===== config.mk =====
export PLATFORM = asap7
export DESIGN_NAME = aes192_round_key_gen
export DESIGN_NICKNAME = d
export VERILOG_FILES = /design/src/rtl/aes192_round_key_gen.sv
export SDC_FILE = /design/constraint.sdc
export NUM_CORES = 2
export LEC_CHECK = 0
export BUFFER_PORTS_ARGS = -buffer_cell BUFx2_ASAP7_75t_R
export CORE_ASPECT_RATIO = 1.25
export CORE_MARGIN = 1
export CORE_UTILIZATION = 41
export CORNER = WC
export CTS_BUF_LIST = BUFx4_ASAP7_75t_R BUFx8_ASAP7_75t_R
export DETAILED_ROUTE_END_ITERATION = 12
export HOLD_SLACK_MARGIN = 8.0
export PLACE_DENSITY_LB_ADDON = 0.25
export SETUP_SLACK_MARGIN = 40.0
export SYNTH_ARGS = -nofsm -noshare
export SYNTH_HDL_FRONTEND = slang
export SYNTH_SLANG_ARGS = --single-unit

===== constraint.sdc =====
# times in ps, capacitances in fF
create_clock -name CLK -period 1910 [get_ports CLK]
set_input_delay 191 -clock CLK [delete_from_list [all_inputs] [get_ports CLK]]
set_output_delay 191 -clock CLK [all_outputs]
set_load 5 [all_outputs]

===== src/rtl/aes192_round_key_gen.sv =====
// AES-192 key expansion engine: expands a 192-bit cipher key one word per clock
// into a 52-word schedule and serves 128-bit round keys by index with one cycle of latency.

module aes_sbox (
  input  logic [7:0] in_byte,
  output logic [7:0] out_byte
);

  // Forward AES S-box, entry 0 in the leftmost byte.
  localparam logic [0:2047] SBOX = {
    128'h637c777bf26b6fc53001672bfed7ab76,
    128'hca82c97dfa5947f0add4a2af9ca472c0,
    128'hb7fd9326363ff7cc34a5e5f171d83115,
    128'h04c723c31896059a071280e2eb27b275,
    128'h09832c1a1b6e5aa0523bd6b329e32f84,
    128'h53d100ed20fcb15b6acbbe394a4c58cf,
    128'hd0efaafb434d338545f9027f503c9fa8,
    128'h51a3408f929d38f5bcb6da2110fff3d2,
    128'hcd0c13ec5f974417c4a77e3d645d1973,
    128'h60814fdc222a908846eeb814de5e0bdb,
    128'he0323a0a4906245cc2d3ac629195e479,
    128'he7c8376d8dd54ea96c56f4ea657aae08,
    128'hba78252e1ca6b4c6e8dd741f4bbd8b8a,
    128'h703eb5664803f60e613557b986c11d9e,
    128'he1f8981169d98e949b1e87e9ce5528df,
    128'h8ca1890dbfe6426841992d0fb054bb16
  };

  assign out_byte = SBOX[{in_byte, 3'b000} +: 8];

endmodule

module aes192_round_key_gen (
  input  logic         CLK,
  input  logic         RST_N,
  input  logic         KEY_LOAD,
  input  logic [0:191] CIPHER_KEY,
  input  logic [3:0]   RK_INDEX,
  output logic         BUSY,
  output logic         KEY_READY,
  output logic [0:127] ROUND_KEY
);

  typedef enum logic [1:0] {
    IDLE,
    EXPAND,
    READY
  } state_t;

  state_t       state_reg;
  logic [5:0]   word_idx_reg;
  logic [2:0]   phase_reg;
  logic [7:0]   rcon_reg;
  logic         busy_reg;
  logic         key_ready_reg;
  logic [0:127] round_key_reg;
  logic [31:0]  window_reg [6];
  logic [31:0]  w_mem [52];

  logic         load_accept;
  logic [31:0]  key_word [6];
  logic [31:0]  rot_word;
  logic [31:0]  sub_word;
  logic [31:0]  temp_word;
  logic [31:0]  new_word;
  logic [0:127] rd_key;

  assign load_accept = KEY_LOAD && (state_reg != EXPAND);

  genvar gi;
  generate
    for (gi = 0; gi < 6; gi++) begin : g_key_word
      assign key_word[gi] = CIPHER_KEY[32*gi +: 32];
    end
  endgenerate

  // window_reg holds w[i-6..i-1], so the newest word is always slot 5.
  assign rot_word = {window_reg[5][23:0], window_reg[5][31:24]};

  generate
    for (gi = 0; gi < 4; gi++) begin : g_sub_word
      aes_sbox u_sbox (
        .in_byte  (rot_word[8*gi +: 8]),
        .out_byte (sub_word[8*gi +: 8])
      );
    end
  endgenerate

  assign temp_word = (phase_reg == 3'd0) ? (sub_word ^ {rcon_reg, 24'h000000}) : window_reg[5];
  assign new_word  = window_reg[0] ^ temp_word;

  always_comb begin
    rd_key = '0;
    if (RK_INDEX <= 4'd12) begin
      rd_key = {w_mem[{RK_INDEX, 2'b00}], w_mem[{RK_INDEX, 2'b01}],
                w_mem[{RK_INDEX, 2'b10}], w_mem[{RK_INDEX, 2'b11}]};
    end
  end

  // Schedule storage has no reset: its contents are only exposed while KEY_READY is set.
  always_ff @(posedge CLK) begin
    if (load_accept) begin
      for (int k = 0; k < 6; k++) begin
        w_mem[k] <= key_word[k];
      end
    end else if (state_reg == EXPAND) begin
      w_mem[word_idx_reg] <= new_word;
    end
  end

  always_ff @(posedge CLK or negedge RST_N) begin
    if (!RST_N) begin
      state_reg     <= IDLE;
      word_idx_reg  <= 6'd6;
      phase_reg     <= 3'd0;
      rcon_reg      <= 8'h01;
      busy_reg      <= 1'b0;
      key_ready_reg <= 1'b0;
      round_key_reg <= '0;
      for (int k = 0; k < 6; k++) begin
        window_reg[k] <= '0;
      end
    end else begin
      round_key_reg <= (key_ready_reg && (RK_INDEX <= 4'd12)) ? rd_key : '0;
      case (state_reg)
        IDLE, READY: begin
          if (KEY_LOAD) begin
            state_reg     <= EXPAND;
            busy_reg      <= 1'b1;
            key_ready_reg <= 1'b0;
            word_idx_reg  <= 6'd6;
            phase_reg     <= 3'd0;
            rcon_reg      <= 8'h01;
            for (int k = 0; k < 6; k++) begin
              window_reg[k] <= key_word[k];
            end
          end
        end
        EXPAND: begin
          for (int k = 0; k < 5; k++) begin
            window_reg[k] <= window_reg[k+1];
          end
          window_reg[5] <= new_word;
          word_idx_reg  <= word_idx_reg + 6'd1;
          phase_reg     <= (phase_reg == 3'd5) ? 3'd0 : phase_reg + 3'd1;
          // Only eight Rcon values are consumed, so the doubling never needs reduction.
          if (phase_reg == 3'd0) begin
            rcon_reg <= {rcon_reg[6:0], 1'b0};
          end
          if (word_idx_reg == 6'd51) begin
            state_reg     <= READY;
            busy_reg      <= 1'b0;
            key_ready_reg <= 1'b1;
          end
        end
        default: begin
          state_reg <= IDLE;
          busy_reg  <= 1'b0;
        end
      endcase
    end
  end

  assign BUSY      = busy_reg;
  assign KEY_READY = key_ready_reg;
  assign ROUND_KEY = round_key_reg;

endmodule


# Word-level counts from Yosys, hierarchy flattened
# Memories as Yosys holds them, arrays and structs flattened.
# Cells that the tools add are included.
# Widths: inputs -> output; s select.
totals:
  reg_bits: 341
  ramBits: 1664
  inputBits: 199
  elab_cells: 76
  mem_count: 1
memory_table:
  columns: ["name", "depth", "width", "read_ports", "rd_clocked_by_memory_dff", "wr", "line", "rtl"]
  rows:
  - ["w_mem", 52, 32, 4, 0, 6, "58", "logic [31:0] w_mem [52];"]
classes:
  add_sub_neg: 2
  magnitude_cmp: 1
  n_eq_ne: 8
  shifts: 4
  mux: 30
  n_bitwise: 6
  n_reduce_logical: 11
op_table:
  columns: ["operator", "count"]
  rows:
  - ["$shiftx 2048x12->2049 const A", 4]
  - ["$pmux 192 s2", 1]
  - ["$mux 128", 2]
  - ["$mux 192", 1]
  - ["$mux 32", 2]
  - ["$xor 32x32->32", 2]
  - ["$not 11->12", 4]
  - ["$reduce_or 32->1", 1]
  - ["$mux 8", 2]
  - ["$pmux 8 s2", 1]
  - ["$mux 6", 2]
  - ["$pmux 6 s2", 1]
  - ["$mux 1", 10]
  - ["$add 6x1->6 const B", 1]
  - ["$eq 6x6->1 const B", 1]
  - ["$mux 3", 2]
  - ["$pmux 3 s2", 1]
  - ["$reduce_and 3->1", 2]
  - ["$le 4x4->1 const B", 1]
  - ["$mux 2", 2]
  - ["$ne 2x1->1 const B", 2]
  - ["$ne 2x2->1 const B", 2]
  - ["$pmux 1 s2", 2]
  - ["$pmux 2 s2", 1]
  - ["10 further kinds", 12]

# Longest topological paths before layout
depth:
  depth_word: 6
  depth_mapped: 15
  ltp_nobuf: 10

# Cells and area by module
# Synthesis repeated with hierarchy kept, for this count alone.
unflattened:
  cells_unflattened: 14236
  hier_area_um2: 1755.913
by_module_without_submodules:
  columns: ["mod", "n_inst", "cells_each", "area_per_inst_um2"]
  rows:
  - ["aes192_round_key_gen", 1, 12044, 1532.722]
  - ["aes_sbox", 4, 548, 55.798]

# Least setup slack after synthesis
# Ideal clock, no wire load.
synth_path:
  path_type: "reg-to-reg"
  from: "register window_reg, in the netlist rot_word[27]"
  to: "memory w_mem[12][26]"
  arrival_ps: 662.1
  path_slack_ps: 1219.6
  stages_incl_launch_ff: 15
  n_path_buf: 5
  cell_sequence: "DFFASRHQNx1 > BUFx6f > BUFx4f > BUFx3 > AO21x1 > AO32x1 > OR3x1 > AO21x1 > AO32x1 > XOR2x2 > AO21x1 > XNOR2x1 > BUFx6f > BUFx4f > OA21x2"
synth_lines:
  columns: ["item", "line", "rtl"]
  rows:
  - ["start: declaration", "57", "logic [31:0] window_reg [6];"]
  - ["start signal: indexed assignment", "135", "window_reg[k] <= key_word[k];"]
  - ["start signal: indexed assignment", "141", "window_reg[k] <= window_reg[k+1];"]
  - ["end: declaration", "58", null]

==> results.md <==
| Stage | Result | Reported |
|---|---|---|
| power | Switching power share of the total | 0.403 |
| power | Proportion of power drawn by combinational gates | 0.543 |
| clock network | Post-CTS setup buffer count | 0 |
| detailed routing | Average via count per standard cell | 9.09 |
| timing | Share of the clock period used by the worst path | 0.642 |
| clock network | Root Buffer Master | BUFx8 |
| clock network | Clock tree from TritonCTS | built |
| yosys | Post-synthesis average cell area | 0.124 um^2 |
| detailed routing | DRC violation total after the first TritonRoute iteration | 4108 |
| die | Effective utilization at floorplan | 0.412 |
| critical path | Maximum fanout count along the critical path | 90 |
| power | Total power divided by cell area | 3870 nW/um^2 |
| global route | Total global-route track usage | 0.142 |
| critical path | Launching element type of the critical path | flip-flop |
| yosys | Number of distinct library cell variants in the gate-level netlist after synthesis | 50 |
| cells and area | Proportion of layout cells with a drive suffix above 1 | 0.321 |
| cells and area | N_diodes | 0 |
| clock network | H-tree Lvls | 5 |
| timing | Max-Slew Margin vs Limit | 0.0454 |
| die | Core area | 4130 um^2 |
| placed design | Detailed-placement wirelength estimate | 35.9 mm |
| yosys | Share of the synthesized area in the top cell type | 0.307 |
| critical path | Critical path data arrival time | 1383 ps |
| cells and area | Net count, final | 13700 |
| die | Num ports | 329 |
| clock network | Post-CTS Hold Buffers | 1 |
| detailed routing | First-pass iteration count of the detailed router | 6 |
| detailed routing | Total wire length after detailed routing | 55.0 mm |
| clock network | Clock slew at the register clock pins of the worst setup and hold paths | 23 ps |
| die | Placement row count | 266 |
| global route | Number of global-route vias before repair | 106000 |
| clock network | Largest buffer count on any clock path | 4 |
| timing | Setup TNS | 0 ps |
| clock network | Cts bufs inserted | 268 |
| power | Static Leakage | 19200 nW |
| timing | Hold Vio Cnt, Final | 0 |
| power | Share of total power in the clock network | 0.136 |
| die | DIE AREA | 4420 um^2 |
| yosys | Yosys Warn Count | 1 |
| die | X dimension of the die | 59.6 um |
| cells and area | Layout filler cell count | 20900 |
| yosys | Combined area of all synthesized cells | 1700 um^2 |
| global route | Largest net degree at the start of global routing | 96 |
| run | Max-capacitance violation count | 0 |
| power | Cell-internal power | 4.01 mW |
| power | Total power after layout | 6.75 mW |
| yosys | Library cell with the largest summed area after synthesis | DFFHQNx1 |
| timing | Final critical path time including I/O delays and setup | 1226 ps |
| yosys | Number of cells produced by synthesis | 13800 |
| critical path | Data required time at the worst endpoint | 2067 ps |
| clock network | Clock latency reported for the late side of the worst-skew pair | 192 ps |
| detailed routing | Wirelength per Cell | 3.80 um |
| timing | Least-Margin Pin Slew | 305 ps |
| critical path | Critical path capture point type | flip-flop |
| status | Run status | completed |
| power | Worst vdd ir | 2.17 mV |
| yosys | Register area share after synthesis | 0.383 |
| cells and area | Largest register FFs | 1792 |
| yosys | Synth async-reset ratio | 0.159 |
| power | Net switching power | 2.72 mW |
| detailed routing | Remaining design rule violation count | 0 |
| yosys | Number of synthesized register bits | 2132 |
| critical path | Reg-to-reg endpoint | w_mem[46][28]$_DFFE_PP_ |
| die | Die outline height | 74.1 um |
| detailed routing | Count of vias placed by the detailed router | 132000 |
| cells and area | Growth of design area from synthesis to finish | 2.54% |
| cells and area | Core occupancy in the finished layout | 0.422 |
| placed design | Final GP Congestion | 0.627 |
| timing | Max Transition Viols Final | 0 |
| timing | Maximum clock rate | 0.816 GHz |
| cells and area | Multi-input logic area | 882 um^2 |
| power | Relative contribution of sequential cells to total power | 0.321 |
| global route | First-pass GRT wire length | 75.2 mm |
| yosys | Top FF cell, synth | DFFHQNx1 |
| cells and area | Area taken by flip-flops and latches | 651 um^2 |
| clock network | Number of clock sinks | 2132 |
| detailed routing | Final ANT Viol Nets | 0 |
| critical path | R2r setup slk | 684 ps |
| hold path | Class of the most critical hold timing path | input pin to asynchronous set/reset pin |
| timing | Worst clock skew | 19.5 ps |
| timing | Unrepaired setup endpoints after global routing | no |
| critical path | Worst R2R Start | rot_word[24]$_DFFE_PN0P_ |
| critical path | R2r worst-path depth | 14 |
| timing | Final-report setup violation count | 0 |
| critical path | Critical path class | flip-flop to flip-flop |
| global route | Total grt overflow | 0 |
| placed design | Count of port buffers added during placement | 328 |
| yosys | Leading cell types by total area after synthesis | DFFHQNx1, AO21x1, OA21x2, DFFASRHQNx1, NAND2x1 |
| clock network | Post-cts repair resize count | 0 |
-- metal layers --
metal | track usage | wire [um] | up-vias | part of all wire
M1 | - | - | 46200 | -
M2 | 0.337 | 19800 | 73900 | 0.36
M3 | 0.279 | 25700 | 10400 | 0.47
M4 | 0.0450 | 7440 | 1009 | 0.14
M5 | 0.0324 | 1970 | 36 | 0.036
M6 | 0.000140 | 32 | 16 | 0.00058
M7 | 0.00170 | 91 | - | 0.0017
-- through the flow --
| step | setup WS [ps] | cells | hold WS (ps) | cell area, um^2 |
|---|---|---|---|---|
| after floorplan | 1220 | 14100 | 81.1 | 1720 |
| after global placement | 701 | 14000 | 83.3 | 1670 |
| after detailed placement | 700 | 14000 | 84.9 | 1670 |
| after CTS | 703 | 14500 | 16.5 | 1750 |
| after global routing | 649 | 14500 | 19.5 | 1750 |
| final | 684 | 14500 | 38.2 | 1750 |
-- cell usage after synthesis (all sizes together), types with 7 or more instances --
| master | number |
|---|---|
| OA21 | 1428 |
| OA22 | 13 |
| XOR2 | 15 |
| AO21 | 2026 |
| AO32 | 226 |
| DFFASRHQN | 340 |
| OA222 | 7 |
| OAI21 | 86 |
| INV | 1159 |
| AOI21 | 152 |
| DFFHQN | 1792 |
| OAI22 | 14 |
| AND4 | 23 |
| AO222 | 13 |
| OR4 | 28 |
| AOI221 | 14 |
| OA211 | 957 |
| OR2 | 65 |
| AOI211 | 16 |
| OR5 | 8 |
| AND2 | 692 |
| OR3 | 373 |
| XNOR2 | 48 |
| AND3 | 126 |
| AO33 | 10 |
| MAJ | 10 |
| AO221 | 330 |
| AO22 | 33 |
| NOR2 | 787 |
| BUF | 1537 |
| AOI22 | 17 |
| NAND2 | 1398 |
-- area by class of cell --
type | instances | share of cell area
Sequential cell | 2132 | 0.373
Tap cell | 800 | 0.0134
Tie cell | 340 | 0.00852
Clock buffer | 432 | 0.0387
Inverter | 1159 | 0.0294
Timing Repair Buffer | 627 | 0.0298
Multi-Input combinational cell | 8941 | 0.505
Clock inverter | 41 | 0.00204
-- cell families (layout without fill, tap and decap cells) --
| logic type | after synthesis | in the layout | synth area share |
|---|---|---|---|
| buffers and inverters | 2696 | 2259 | 0.0994 |
| DFF | 2132 | 2132 | 0.383 |
| AOI/OAI and AO/OA | 5358 | 5358 | 0.330 |
| adders and majority gates | 10 | 10 | 0.000771 |
| and+or+nand+nor | 3510 | 3510 | 0.181 |
| xor gates and xnor gates | 63 | 63 | 0.00605 |
| other | 1 | 340 | 0.0000257 |
-- critical path: stages, from the launching register on --
cell         delay, ps
DFFASRHQNx1         92
BUFx6f              69
INVx2              123
BUFx2              130
NAND2x1             41
OA211x2             72
OAI21x1             21
AND3x1              43
AO221x1             48
XNOR2x2             58
OA21x2              39
XNOR2x1            100
BUFx2              126
BUFx3              107
OA21x2              66
-- power groups by stage --
stage / Combinational (mW) / Sequential [mW] / Clock, mW
CTS: 3.61 / 2.17 / 0.922
finish: 3.66 / 2.17 / 0.921
global placement: 3.59 / 2.20 / 0
detailed placement: 3.60 / 2.20 / 0
floorplan: 3.12 / 2.16 / 0
global route: 3.78 / 2.19 / 0.958
-- worst max path at each step --
stage | startpoint | to | cells past startpoint
after floorplan | rot_word[27]$_DFFE_PN0P_ | w_mem[12][26]$_DFFE_PP_ | 14
after global placement | rot_word[24]$_DFFE_PN0P_ | w_mem[6][28]$_DFFE_PP_ | 14
after detailed placement | rot_word[24]$_DFFE_PN0P_ | w_mem[3][28]$_DFFE_PP_ | 14
after CTS | rot_word[24]$_DFFE_PN0P_ | w_mem[6][28]$_DFFE_PP_ | 14
after global routing | rot_word[24]$_DFFE_PN0P_ | w_mem[6][28]$_DFFE_PP_ | 14
final | rot_word[24]$_DFFE_PN0P_ | w_mem[46][28]$_DFFE_PP_ | 14
-- placed cells by master (no fill, tap or decap), types with 373 or more instances in the layout --
master and n:
NOR2x1 787, BUFx2 472, OR3x1 373, DFFHQNx1 1792, AND2x2 690, INVx1 1135, OA21x2 1428, AO21x1 2025
NAND2x1 1397, OA211x2 957
Note: power is estimated with default switching activity, not from simulation.
